File: src/rtl/vga_timing_pkg.sv
// Shared VGA timing constants and the coordinate type used by the sync
// generator and by every drawing block downstream of it.
package vga_timing_pkg;

  localparam int unsigned COORD_W = 10;
  typedef logic [COORD_W-1:0] coord_t;

  function automatic int unsigned seg_total(input int unsigned vis, input int unsigned fp,
                                            input int unsigned sync, input int unsigned bp);
    return vis + fp + sync + bp;
  endfunction

  // 640x480 @ 60 Hz
  localparam int unsigned DEF_H_VISIBLE = 640;
  localparam int unsigned DEF_H_FP      = 16;
  localparam int unsigned DEF_H_SYNC    = 96;
  localparam int unsigned DEF_H_BP      = 48;
  localparam int unsigned DEF_V_VISIBLE = 480;
  localparam int unsigned DEF_V_FP      = 10;
  localparam int unsigned DEF_V_SYNC    = 2;
  localparam int unsigned DEF_V_BP      = 33;

  localparam int unsigned DEF_H_TOTAL = seg_total(DEF_H_VISIBLE, DEF_H_FP, DEF_H_SYNC, DEF_H_BP);
  localparam int unsigned DEF_V_TOTAL = seg_total(DEF_V_VISIBLE, DEF_V_FP, DEF_V_SYNC, DEF_V_BP);

  localparam int unsigned DEF_H_SYNC_START = DEF_H_VISIBLE + DEF_H_FP;
  localparam int unsigned DEF_H_SYNC_END   = DEF_H_SYNC_START + DEF_H_SYNC;
  localparam int unsigned DEF_V_SYNC_START = DEF_V_VISIBLE + DEF_V_FP;
  localparam int unsigned DEF_V_SYNC_END   = DEF_V_SYNC_START + DEF_V_SYNC;

endpackage

File: src/rtl/vga_axis_counter.sv
// One axis of the raster: wrapping counter with carry-out, plus registered
// coordinate and sync decoded from the next-state count.
module vga_axis_counter
  import vga_timing_pkg::*;
#(
  parameter int unsigned VISIBLE     = DEF_H_VISIBLE,
  parameter int unsigned FP          = DEF_H_FP,
  parameter int unsigned SYNC        = DEF_H_SYNC,
  parameter int unsigned BP          = DEF_H_BP,
  parameter bit          SYNC_ACTIVE = 1'b0
) (
  input  logic   clk,
  input  logic   rst_n,
  input  logic   en,
  output logic   carry,
  output logic   vis_next,
  output coord_t coord,
  output logic   sync
);

  localparam int unsigned TOTAL = seg_total(VISIBLE, FP, SYNC, BP);
  localparam coord_t      LAST  = coord_t'(TOTAL - 1);
  // 11-bit bounds so a segment ending exactly at 1024 still decodes correctly
  localparam logic [COORD_W:0] VIS_END    = (COORD_W+1)'(VISIBLE);
  localparam logic [COORD_W:0] SYNC_START = (COORD_W+1)'(VISIBLE + FP);
  localparam logic [COORD_W:0] SYNC_END   = (COORD_W+1)'(VISIBLE + FP + SYNC);

  coord_t cnt;
  coord_t cnt_next;
  logic   sync_next;

  always_comb begin
    cnt_next = cnt;
    carry    = 1'b0;
    if (en) begin
      if (cnt == LAST) begin
        cnt_next = '0;
        carry    = 1'b1;
      end else begin
        cnt_next = cnt + coord_t'(1);
      end
    end
  end

  assign vis_next  = {1'b0, cnt_next} < VIS_END;
  assign sync_next = ({1'b0, cnt_next} >= SYNC_START && {1'b0, cnt_next} < SYNC_END)
                     ? SYNC_ACTIVE : ~SYNC_ACTIVE;

  // cnt parks on LAST in reset so the first enable lands on 0
  always_ff @(posedge clk or negedge rst_n) begin
    if (!rst_n) begin
      cnt   <= LAST;
      coord <= '0;
      sync  <= ~SYNC_ACTIVE;
    end else if (en) begin
      cnt   <= cnt_next;
      coord <= cnt_next;
      sync  <= sync_next;
    end
  end

endmodule

File: src/rtl/vga_sync_gen.sv
// VGA raster timing generator: pixel-rate divider, horizontal/vertical axis
// counters and frame_start, all outputs registered on the same edge.
module vga_sync_gen
  import vga_timing_pkg::*;
#(
  parameter int unsigned CLK_DIV     = 2,
  parameter int unsigned H_VISIBLE   = DEF_H_VISIBLE,
  parameter int unsigned H_FP        = DEF_H_FP,
  parameter int unsigned H_SYNC      = DEF_H_SYNC,
  parameter int unsigned H_BP        = DEF_H_BP,
  parameter int unsigned V_VISIBLE   = DEF_V_VISIBLE,
  parameter int unsigned V_FP        = DEF_V_FP,
  parameter int unsigned V_SYNC      = DEF_V_SYNC,
  parameter int unsigned V_BP        = DEF_V_BP,
  parameter bit          SYNC_ACTIVE = 1'b0
) (
  input  logic         clk,
  input  logic         rst_n,
  output logic         pix_tick,
  output logic         h_sync,
  output logic         v_sync,
  output logic         video_on,
  output logic [9:0]   pixel_col,
  output logic [9:0]   pixel_row,
  output logic         frame_start
);

  localparam int unsigned      DIV_W    = (CLK_DIV > 1) ? $clog2(CLK_DIV) : 1;
  localparam logic [DIV_W-1:0] DIV_LAST = DIV_W'(CLK_DIV - 1);

  logic [DIV_W-1:0] div_cnt;
  logic             tick;
  logic             h_carry;
  logic             v_carry;
  logic             h_vis_next;
  logic             v_vis_next;

  assign tick = (div_cnt == DIV_LAST);

  vga_axis_counter #(
    .VISIBLE(H_VISIBLE), .FP(H_FP), .SYNC(H_SYNC), .BP(H_BP), .SYNC_ACTIVE(SYNC_ACTIVE)
  ) u_h (
    .clk(clk), .rst_n(rst_n), .en(tick),
    .carry(h_carry), .vis_next(h_vis_next), .coord(pixel_col), .sync(h_sync)
  );

  vga_axis_counter #(
    .VISIBLE(V_VISIBLE), .FP(V_FP), .SYNC(V_SYNC), .BP(V_BP), .SYNC_ACTIVE(SYNC_ACTIVE)
  ) u_v (
    .clk(clk), .rst_n(rst_n), .en(h_carry),
    .carry(v_carry), .vis_next(v_vis_next), .coord(pixel_row), .sync(v_sync)
  );

  // v_carry only fires alongside h_carry, i.e. exactly when the count enters (0,0)
  always_ff @(posedge clk or negedge rst_n) begin
    if (!rst_n) begin
      div_cnt     <= '0;
      pix_tick    <= 1'b0;
      video_on    <= 1'b0;
      frame_start <= 1'b0;
    end else begin
      div_cnt     <= tick ? '0 : div_cnt + DIV_W'(1);
      pix_tick    <= tick;
      frame_start <= v_carry;
      if (tick) video_on <= h_vis_next & v_vis_next;
    end
  end

endmodule

File: config.mk
export PLATFORM = ihp-sg13g2
export DESIGN_NAME = vga_sync_gen
export DESIGN_NICKNAME = d
export VERILOG_FILES = /design/src/rtl/vga_timing_pkg.sv /design/src/rtl/vga_axis_counter.sv /design/src/rtl/vga_sync_gen.sv
export SDC_FILE = /design/constraint.sdc
export NUM_CORES = 1
export LEC_CHECK = 0
export BUFFER_PORTS_ARGS = -buffer_cell sg13g2_buf_2
export CORE_MARGIN = 20
export CORE_UTILIZATION = 35
export CTS_CLUSTER_DIAMETER = 100
export DETAILED_ROUTE_END_ITERATION = 16
export PLACE_DENSITY = 0.52
export REMOVE_ABC_BUFFERS = 1
export SLEW_MARGIN = 15
export SYNTH_ARGS = -nofsm -noshare
export SYNTH_HDL_FRONTEND = slang
export SYNTH_HIERARCHICAL = 1
export SYNTH_SLANG_ARGS = --single-unit
File: constraint.sdc
create_clock -name clk -period 4.75 [get_ports clk]
set_input_delay 0.2375 -clock clk [delete_from_list [all_inputs] [get_ports clk]]
set_output_delay 0.2375 -clock clk [all_outputs]
set_load 0.01 [all_outputs]
==> results of run 1 <==
==> flip-flops by register name (all words and copies together), names as in the netlist <==
| signal | count |
|---|---|
| div_cnt | 1 |
| frame_start | 1 |
| pix_tick | 1 |
| u_h/cnt | 7 |
| u_h/coord | 10 |
| u_h/sync | 1 |
| u_v/cnt | 3 |
| u_v/coord | 10 |
| u_v/sync | 1 |
| video_on | 1 |
==> routing by layer <==
layer / track usage, % / routed length (um)
Metal2: 10.7 / 2620
Metal3: 7.11 / 2530
Metal4: 0 / 55
Metal5: 0 / 0
==> stage by stage <==
| step | utilization, % | setup slack, ps | area (um2) | hold slack [ps] | std cells |
|---|---|---|---|---|---|
| after floorplan | - | 2720 | 3080 | 263 | 166 |
| after global placement | 39.5 | 2900 | 3420 | 280 | 206 |
| after detailed placement | 39.5 | 2860 | 3420 | 281 | 206 |
| after CTS | 41.2 | 2840 | 3570 | 201 | 219 |
| after global routing | 41.2 | 2640 | 3570 | 182 | 219 |
| final | 41.2 | 2840 | 3570 | 211 | 219 |
==> area by class of cell <==
class / instances / area, um2 / share of cell area (%)
Sequential cell: 36 / 1760 / 49.4
Multi-Input combinational cell: 114 / 1230 / 34.5
Timing Repair Buffer: 40 / 337 / 9.45
Clock buffer: 9 / 131 / 3.66
Inverter: 16 / 87.1 / 2.44
Clock inverter: 4 / 21.8 / 0.609
==> power breakdown <==
group	total, mW	internal (mW)	switching [mW]
sequential	0.397	0.397	0
clock	0.141	0.0718	0.0685
combinational	0.00476	0.000834	0.00390
==> cell families after synthesis <==
group / count (synthesis) / share of synthesized area (%)
XOR/XNOR: 17 / 7.69
flip-flops: 36 / 54.9
multiplexers: 3 / 1.75
AO/OA/AOI/OAI: 23 / 6.73
buffers and inverters: 30 / 6.67
AND/OR/NAND/NOR: 71 / 22.2
==> final timing paths <==
kind / slack (ps) / from / cells past startpoint / to
worst max-delay path: 2840 / u_h/cnt[0] / 10 / video_on
worst min-delay path: 210 / rst_n / 1 / u_h/cnt[4]
worst max register to register: 2840 / u_h/cnt[0] / 10 / video_on
worst min register to register: 290 / video_on / 2 / video_on
max in group asynchronous: 3820 / rst_n / 4 / u_v/coord[0]
min in group clk: 290 / video_on / 2 / video_on
==> worst max-delay path: stages (launching register included) <==
cell      delay (ps)
dfrbpq_1         230
nor3_2           190
nand4_1          230
nor3_1           220
nand3_1          270
or3_1            210
xnor2_1          150
nor2_1            70
a21oi_1           70
nand3_1           90
o21ai_1           50
==> placed cells by master, fill, tap and decap left out <==
| cell type | count |
|---|---|
| inv_1 | 20 |
| or2_1 | 1 |
| mux2_2 | 1 |
| xor2_1 | 6 |
| nor3_2 | 2 |
| buf_1 | 14 |
| or3_1 | 2 |
| mux2_1 | 2 |
| nand2_1 | 15 |
| or2_2 | 1 |
| nand3b_1 | 2 |
| a21oi_1 | 3 |
| nor3_1 | 4 |
| xnor2_1 | 11 |
| a21o_1 | 2 |
| dfrbpq_1 | 36 |
| and3_1 | 1 |
| o21ai_1 | 18 |
| buf_2 | 26 |
| nor4_2 | 5 |
| nand3_1 | 12 |
| and2_1 | 2 |
| or3_2 | 1 |
| nor4_1 | 2 |
| nand4_1 | 6 |
| nand2b_1 | 3 |
| buf_4 | 9 |
| nor2_1 | 12 |
==> metrics.md, run 1 <==
| Metric | Value |
|---|---|
| GP Congestion | `0.489` |
| Vias per inst | `6.07` |
| Fraction of final layout cells sized beyond drive strength 1 | `20.5%` |
| Initial antenna violation count | `0` |
| Worst Hold Class | `in2async` |
| Num rows | `24` |
| Pin count of the biggest net entering global routing | `9` |
| Post-cts repair resize count | `0` |
| Starting density of the core | `37.0%` |
| Tot Pwr | `542 uW` |
| DP Wirelength | `approximately 4.0 mm` |
| Max-fanout violation count | `0` |
| CP Data Arrival Time | `~2000 ps` |
| Final ANT Viol Nets | `0` |
| Diode count | `0` |
| CTS root buf | `buf_4` |
| CTS H-tree lvls | `3` |
| Max_slew headroom | `about nine tenths` |
| Layout fillers | `around 550` |
| Yosys Warn Count | `5` |
| Average routed wire per standard cell | `~24 um` |
| Area delta synth->final | `11.3%` |
| Final #Nets | `219` |
| DIE WIDTH | `136 um` |
| First-pass DRT Iterations | `4` |
| Die Height | `around 140 um` |
| # Post-CTS Setup Buffers | `0` |
| Post-synthesis average cell area | `roughly 18 um2` |
| Synth Cell Area | `3210 um2` |
| IO Port Bufs | `26` |
| Clock Latency Late Sink | `roughly 230 ps` |
| Crit path launch type | `flip-flop` |
| Top FF cell, synth | `dfrbpq_1` |
| Hold Vio Cnt, Final | `0` |
| Vias in the first global route | `1396` |
| P_leak | `330 nW` |
| First-pass GRT wire length | `8.46 mm` |
| CP endpoint kind | `flip-flop` |
| Distinct cells, synth | `29` |
| Seq cells post-synth | `36` |
| Fin Setup TNS | `0 ps` |
| TritonCTS buffer count | `9` |
| CTS Hold Buffers Added | `0` |
| Crit Path Class | `reg2reg` |
| Clk_skew | `2.26 ps` |
| Post-synthesis cell count | `180` |
| Final setup fails | `0` |
| Max Clk Rate | `0.523 GHz` |
| Crit path time final | `approximately 1900 ps` |
| Maximum vdd ir drop | `about 1.5 mV` |
| Max Slew Vio Count | `0` |
| CTS sink cnt | `36` |
| Iter 0 DRT Violations | `59` |
| Core area | `8670 um2` |
| Register area share after synthesis | `54.9%` |
| CP max FO | `6` |
| RSZ-0062 raised after global routing | `false` |
| CTS clk-pin slew, worst paths | `40 ps` |
| Synth top area cells | `dfrbpq_1 55%, o21ai_1 5.1%, xnor2_1 5.0%, nand2_1 3.4%, nor4_2 3.4%` |
| Tap cells | `0` |
| Die footprint | `around 18000 um2` |
| Clock buffer depth | `2` |
| Vias | `1329` |
| DRC Markers | `0` |
| Remaining global-route overflow | `0` |
| CP Data Required Time | `approximately 4900 ps` |
| Pwr dens | `152 nW/um2` |
| Most frequent cell after synthesis | `dfrbpq_1` |
| Ports | `27` |
| CTS tree | `done` |
| Share of the synthesized area in the top cell type | `54.9%` |
| DRT Wirelength | `5.20 mm` |
| Status | `finished clean` |
| Synth area leader | `dfrbpq_1` |
| All-layer global routing usage | `4.36%` |
| Post-synth top cells | `36 x dfrbpq_1, 18 x o21ai_1, 16 x inv_1` |
| Slew @ Worst Pin | `259 ps` |
| Max-Cap Viols | `0` |
| Final period util | `about two fifths` |
Note: power is estimated with default switching activity, not from simulation.
==> run 2: changes to the inputs <==
PLACE_DENSITY = 0.54   (was 0.52)
clock period = 1.6 ns   (was 4.75 ns; I/O delays follow)
==> run 2 against run 1 <==
Maximum frequency is 25% higher. Worst setup slack worse by 2800 ps. Register-to-register slack worse by 2800 ps. Largest cell class unchanged. Largest power group unchanged. Highest routed layer unchanged.
==> metrics.md, run 2 (same netlist as run 1, synthesis figures left out) <==
| Metric | Value |
|---|---|
| Max-Cap Viols | `0 (unchanged)` |
| Final period util | `95.8% (+56 points)` |
| CTS H-tree lvls | `3 (unchanged)` |
| Maximum vdd ir drop | `3.50 mV (+130%)` |
| Pin count of the biggest net entering global routing | `9 (unchanged)` |
| R2R setup slack | `70 ps (-2770 ps)` |
| Status | `finished clean` |
| Max_slew headroom | `89.7% (about the same)` |
| GP Congestion | `0.475 (-2.9%)` |
| Layout Cell Area excl Fill | `3710 um2 (+3.8%)` |
| Post-route setup slack | `67.1 ps (-2770 ps)` |
| Crit Path Class | `reg2reg` |
| Comb pwr share | `1.0% (about the same)` |
| P_leak | `322 nW (-2.6%)` |
| Fraction of final layout cells sized beyond drive strength 1 | `22.2% (+1.7 points)` |
| Hold WS | `30.2 ps (-181 ps)` |
| Die footprint | `18400 um2 (unchanged)` |
| CTS root buf | `buf_4` |
| Ports | `27 (unchanged)` |
| First-pass GRT wire length | `8.66 mm (+2.4%)` |
| Worst Hold Class | `in2async` |
| DRC Markers | `0 (unchanged)` |
| Average routed wire per standard cell | `23.6 um (-0.79%)` |
| Initial antenna violation count | `0 (unchanged)` |
| RSZ-0062 raised after global routing | `true` |
| Tap cells | `0 (unchanged)` |
| DRT Wirelength | `5.51 mm (+6.0%)` |
| Slew @ Worst Pin | `259 ps (-0.498 ps)` |
| Most frequent cells in the layout | `34 x dfrbpq_1, 28 x buf_2, 27 x buf_1` |
| Sw Share | `13.6% (+0.25 points)` |
| CP Data Required Time | `1700 ps (-3150 ps)` |
| Iter 0 DRT Violations | `70 (+19%)` |
| Clock power share | `26.1% (+0.2 points)` |
| Crit path time final | `1530 ps (-378 ps)` |
| Vias | `1376 (+3.5%)` |
| Starting density of the core | `37.0% (unchanged)` |
| Hold Vio Cnt, Final | `0 (unchanged)` |
| TritonCTS buffer count | `9 (unchanged)` |
| CP max FO | `3 (-3)` |
| DIE WIDTH | `136 um (unchanged)` |
| IO Port Bufs | `26 (unchanged)` |
| Core area | `8670 um2 (unchanged)` |
| Worst R2R Start | `u_h/cnt[0]` |
| Vias in the first global route | `1450 (+3.9%)` |
| DP Wirelength | `4.18 mm (+3.8%)` |
| Area delta synth->final | `15.5%` |
| DP Area | `3490 um2 (+2.2%)` |
| Final Instance Count excl. Fillers | `234 (+6.8%)` |
| CP Data Arrival Time | `1630 ps (-380 ps)` |
| CTS tree | `done` |
| Clock buffer depth | `2 (unchanged)` |
| First-pass DRT Iterations | `4 (unchanged)` |
| Final #Nets | `234 (+6.8%)` |
| Clk_skew | `6.40 ps (+4.14 ps)` |
| Sw Pwr | `220 uW (+200%)` |
| Final ANT Viol Nets | `0 (unchanged)` |
| FF-to-FF End | `video_on` |
| Commonest non-fill, non-tap cell in the layout | `dfrbpq_1` |
| Top flop regs | `u_h/coord x10, u_v/coord x10, u_h/cnt x7` |
| Clock Latency Late Sink | `220 ps (about the same)` |
| Seq pwr share | `73.0% (-0.2 points)` |
| CTS Hold Buffers Added | `0 (unchanged)` |
| CTS clk-pin slew, worst paths | `40 ps (about the same)` |
| CP endpoint kind | `flip-flop` |
| Final setup fails | `0 (unchanged)` |
| Vias per inst | `5.88 (-3.1%)` |
| Pwr dens | `436 nW/um2 (+190%)` |
| Num rows | `24 (unchanged)` |
| Die Height | `136 um (unchanged)` |
| Max-fanout violation count | `0 (unchanged)` |
| Remaining global-route overflow | `0 (unchanged)` |
| Reg2reg path depth | `10 (unchanged)` |
| P_int | `1.40 mW (+200%)` |
| Max Slew Vio Count | `0 (unchanged)` |
| Setup WS pre-CTS | `-4.70 ps (-2870 ps)` |
| Diode count | `0 (unchanged)` |
| Crit path launch type | `flip-flop` |
| All-layer global routing usage | `4.41% (+0.056 points)` |
| Max Clk Rate | `0.652 GHz (+25%)` |
| Cells after DPL | `216 (+4.9%)` |
| CTS sink cnt | `36 (unchanged)` |
-- run 2: what timing repair did --
action	CTS	global route
pin swaps	0	7
setup buffers	0	5
endpoints found under the setup margin	1	4
endpoints found under the hold margin	0	0
gates resized for setup	1	5
-- run 2: worst max-delay path by stage --
| stage | depth (start not counted) | from | endpoint | slack [ps] |
|---|---|---|---|---|
| after floorplan | 10 | u_h/cnt[0] | video_on | -430 |
| after global placement | 9 | u_h/cnt[0] | video_on | 100 |
| after detailed placement | 10 | u_h/cnt[0] | video_on | -5 |
| after CTS | 10 | u_h/cnt[0] | video_on | 40 |
| after global routing | 10 | u_h/cnt[0] | u_v/coord[9] | -70 |
| final | 10 | u_h/cnt[0] | video_on | 70 |
-- run 2: area by class of cell --
class                   count  area, um2
fillers                   544       4960
inverters                  16       87.1
multi-input cells         114       1250
flip-flops and latches     36       1770
clock inverters             4       21.8
clock buffers               9        131
repair buffers             55        450
-- run 2: through the flow --
step	TNS [ps]	power (mW)	utilization, %
finish	0	1.62	42.8
floorplan	-2910	1.19	-
global route	-184	1.67	42.8
CTS	0	1.63	42.2
global placement	0	1.21	40.3
detailed placement	-4.70	1.21	40.3
-- run 2: critical path, cell delays in order, from the launching register on --
cell and delay [ps]:
dfrbpq_2 190, nor3_2 100, nand4_1 200, nor3_2 150, nand3_1 140, or3_1 180
xnor2_1 150, nor2_1 70, a21oi_1 80, nand3_1 100, o21ai_1 50
-- run 2: metal layers --
layer	vias to the layer above	global-route usage [%]	routed length [um]
Metal5	-	0	0
Metal3	17	7.52	2570
Metal4	0	0.415	76
Metal2	626	10.0	2860
Metal1	733	-	-
-- run 2: power groups by stage --
stage,registers [mW],logic (mW),clock network (mW)
finish,1.18,0.0157,0.421
global placement,1.19,0.0157,0
CTS,1.18,0.0161,0.438
detailed placement,1.19,0.0160,0
floorplan,1.19,0.0000152,0
global route,1.18,0.0177,0.474
==> run 3: changes to the inputs <==
ABC_CLOCK_PERIOD_IN_PS = 1600   (was unset)
SYNTH_HIERARCHICAL = unset   (was 1)
==> run 3 against run 2 <==
Register-to-register slack better by 100 ps. Sequential power is essentially flat. Sequential share of layout area increased by 1.3 points. Worst hold slack better by 51 ps.
==> metrics.md, run 3 <==
| Metric | Value |
|---|---|
| Share of the synthesized area in the top cell type | `54.7% (-0.25 points)` |
| Layout fillers | `544 (unchanged)` |
| Vias | `1356 (-1.5%)` |
| Average routed wire per standard cell | `24.9 um (+5.6%)` |
| Area of the multi-input gates | `1270 um2 (+1.4%)` |
| Post-route setup slack | `169 ps (+102 ps)` |
| Max Slew Vio Count | `0 (unchanged)` |
| IO Port Bufs | `26 (unchanged)` |
| Distinct cells, synth | `28 (-3.4%)` |
| All-layer global routing usage | `4.54% (+0.13 points)` |
| Fraction of final layout cells sized beyond drive strength 1 | `17.0% (-5.2 points)` |
| P_leak | `331 nW (+2.7%)` |
| Initial antenna violation count | `0 (unchanged)` |
| Synth Cell Area | `3220 um2 (+0.45%)` |
| Final period util | `89.4% (-6.4 points)` |
| CTS sink cnt | `36 (unchanged)` |
| Pwr dens | `452 nW/um2 (+3.9%)` |
| Num rows | `24 (unchanged)` |
| Fin Setup TNS | `0 ps (unchanged)` |
| Most frequent cells in the layout | `36 x dfrbpq_1, 27 x buf_2, 18 x nand2_1` |
| Status | `finished clean` |
| CTS root buf | `buf_4` |
| Cells after DPL | `210 (-2.8%)` |
| TritonCTS buffer count | `9 (unchanged)` |
| Synth area leader | `dfrbpq_1` |
| Commonest non-fill, non-tap cell in the layout | `dfrbpq_1` |
| CP endpoint kind | `flip-flop` |
| Worst Hold Class | `in2async` |
| Grt Metal4 use | `0% (-0.42 points)` |
| Crit path launch type | `flip-flop` |
| Final #Nets | `223 (-4.7%)` |
| Top Usage Layer GRT | `Metal2` |
| Vias in the first global route | `1426 (-1.7%)` |
| CP max FO | `6 (+3)` |
| Max_slew headroom | `89.6% (-0.093 points)` |
| Most frequent cell after synthesis | `dfrbpq_1` |
| DRC Markers | `0 (unchanged)` |
| Seq cells post-synth | `36 (unchanged)` |
| First-pass GRT wire length | `8.92 mm (+3.0%)` |
| Die footprint | `18500 um2 (+0.32%)` |
| Post-synthesis average cell area | `17.6 um2 (-1.2%)` |
| Max-fanout violation count | `0 (unchanged)` |
| Clock buffer depth | `2 (unchanged)` |
| CTS Hold Buffers Added | `0 (unchanged)` |
| CTS clk-pin slew, worst paths | `50 ps (about the same)` |
| Area delta synth->final | `11.8%` |
| Final Instance Count excl. Fillers | `223 (-4.7%)` |
| Metal2 usage | `11.7% (+1.7 points)` |
| Max-Cap Viols | `0 (unchanged)` |
| DIE WIDTH | `136 um (+0.16%)` |
| Core area | `8670 um2 (unchanged)` |
| Pin count of the biggest net entering global routing | `9 (unchanged)` |
| Remaining global-route overflow | `0 (unchanged)` |
| Register area share after synthesis | `54.7% (-0.25 points)` |
| RSZ-0062 raised after global routing | `false` |
| CTS tree | `done` |
| Hold Vio Cnt, Final | `0 (unchanged)` |
| Yosys Warn Count | `1 (-4)` |
| Max Clk Rate | `0.699 GHz (+7.1%)` |
| Post-synthesis cell count | `183 (+1.7%)` |
| Top FF cell, synth | `dfrbpq_1` |
| CP Data Required Time | `1720 ps (+20 ps)` |
| DRT Wirelength | `5.55 mm (+0.67%)` |
| DP Wirelength | `4.19 mm (+0.27%)` |
| Post-synth top cells | `36 x dfrbpq_1, 18 x nand2_1, 17 x o21ai_1` |
| Synth top area cells | `dfrbpq_1 55%, xnor2_1 5.0%, o21ai_1 4.8%, nand2_1 4.1%, mux2_1 3.4%` |
| Post-cts repair resize count | `0 (-1)` |
| Ports | `27 (unchanged)` |
| Iter 0 DRT Violations | `68 (-2.9%)` |
| DP Area | `3450 um2 (-1.2%)` |
| # Post-CTS Setup Buffers | `0 (unchanged)` |
| CP Data Arrival Time | `1550 ps (-80 ps)` |
| GP Congestion | `0.497 (+4.6%)` |
| Slew @ Worst Pin | `261 ps (+2.34 ps)` |
| Metal3 GRT Util | `7.01% (-0.51 points)` |
| Register Area | `1760 um2 (-0.21%)` |
| Crit Path Class | `reg2reg` |
| Vias per inst | `6.08 (+3.4%)` |
| Top flop regs | `u_h.cnt x10, u_v.cnt x10, u_h.coord x7` |
| Final ANT Viol Nets | `0 (unchanged)` |
| Layout Cell Area excl Fill | `3610 um2 (-2.8%)` |
| Starting density of the core | `37.2% (+0.17 points)` |
| Setup WS pre-CTS | `176 ps (+180 ps)` |
| Clk_skew | `9.78 ps (+3.37 ps)` |
| Final core occ | `41.6% (-1.2 points)` |
| Die Height | `136 um (+0.16%)` |
| Diode count | `0 (unchanged)` |
| First-pass DRT Iterations | `4 (unchanged)` |
| CTS H-tree lvls | `3 (unchanged)` |
| Tap cells | `0 (unchanged)` |
| Crit path time final | `1430 ps (-102 ps)` |
| Final setup fails | `0 (unchanged)` |
| Maximum vdd ir drop | `1.75 mV (-50%)` |
| Clock Latency Late Sink | `240 ps (+20 ps)` |
[run 3: changes by cell type in the layout (fill, tap and decap cells not counted), sizes merged, moves of 3 or more]
cell,change
mux2,+3
nand3,-5
nor4,-3
buf,-13
nand2,+3
inv,-4
[run 3: area by class of cell]
type                            count  area share, %
Inverter                           12           1.81
Multi-Input combinational cell    120           35.2
Sequential cell                    36           48.9
Timing Repair Buffer               42           9.81
Clock inverter                      4          0.604
Clock buffer                        9           3.62
[run 3: kinds of logic after synthesis]
family | Yosys count | share of synthesized area [%]
xor+xnor | 16 | 7.20
compound gates | 27 | 8.16
mux | 6 | 3.38
buf+inv | 27 | 5.91
simple gates | 71 | 20.7
flops | 36 | 54.7
[run 3: through the flow]
stage                     hold slack, ps  power (mW)
after global routing                75.1        1.67
after global placement               275        1.21
final                               81.6        1.63
after floorplan                      177        1.19
after CTS                           80.9        1.64
after detailed placement             277        1.21
[run 3: where the power goes]
group	switching, mW	internal, mW	total, mW
Combinational	0.0122	0.00345	0.0157
Clock	0.224	0.213	0.438
Sequential	0	1.18	1.18
Total	0.236	1.39	1.63
[run 3: layer usage]
| metal | up-vias | wire length [um] |
|---|---|---|
| Metal5 | - | 0 |
| Metal1 | 724 | - |
| Metal3 | 18 | 2470 |
| Metal2 | 614 | 3010 |
| Metal4 | 0 | 74 |
[run 3: worst paths after layout]
path	startpoint	to	slack, ps	cells after the start
min in group clk	u_h.sync	u_h.sync	290	2
hold / removal	rst_n	u_h.cnt[6]	80	1
setup / recovery	u_h.cnt[0]	u_v.coord[9]	170	7
max in group asynchronous	rst_n	u_v.cnt[7]	1040	3
hold reg to reg	u_h.sync	u_h.sync	290	2
setup reg to reg	u_h.cnt[0]	u_v.coord[9]	170	7
[run 3: worst max-delay path: stages, from the launching register on]
cell and delay [ps]:
dfrbpq_1 230, nor3_2 220, nand3_1 150, buf_1 130, nor2_1 210, nand3_1 210
a21oi_1 100, a21o_1 80
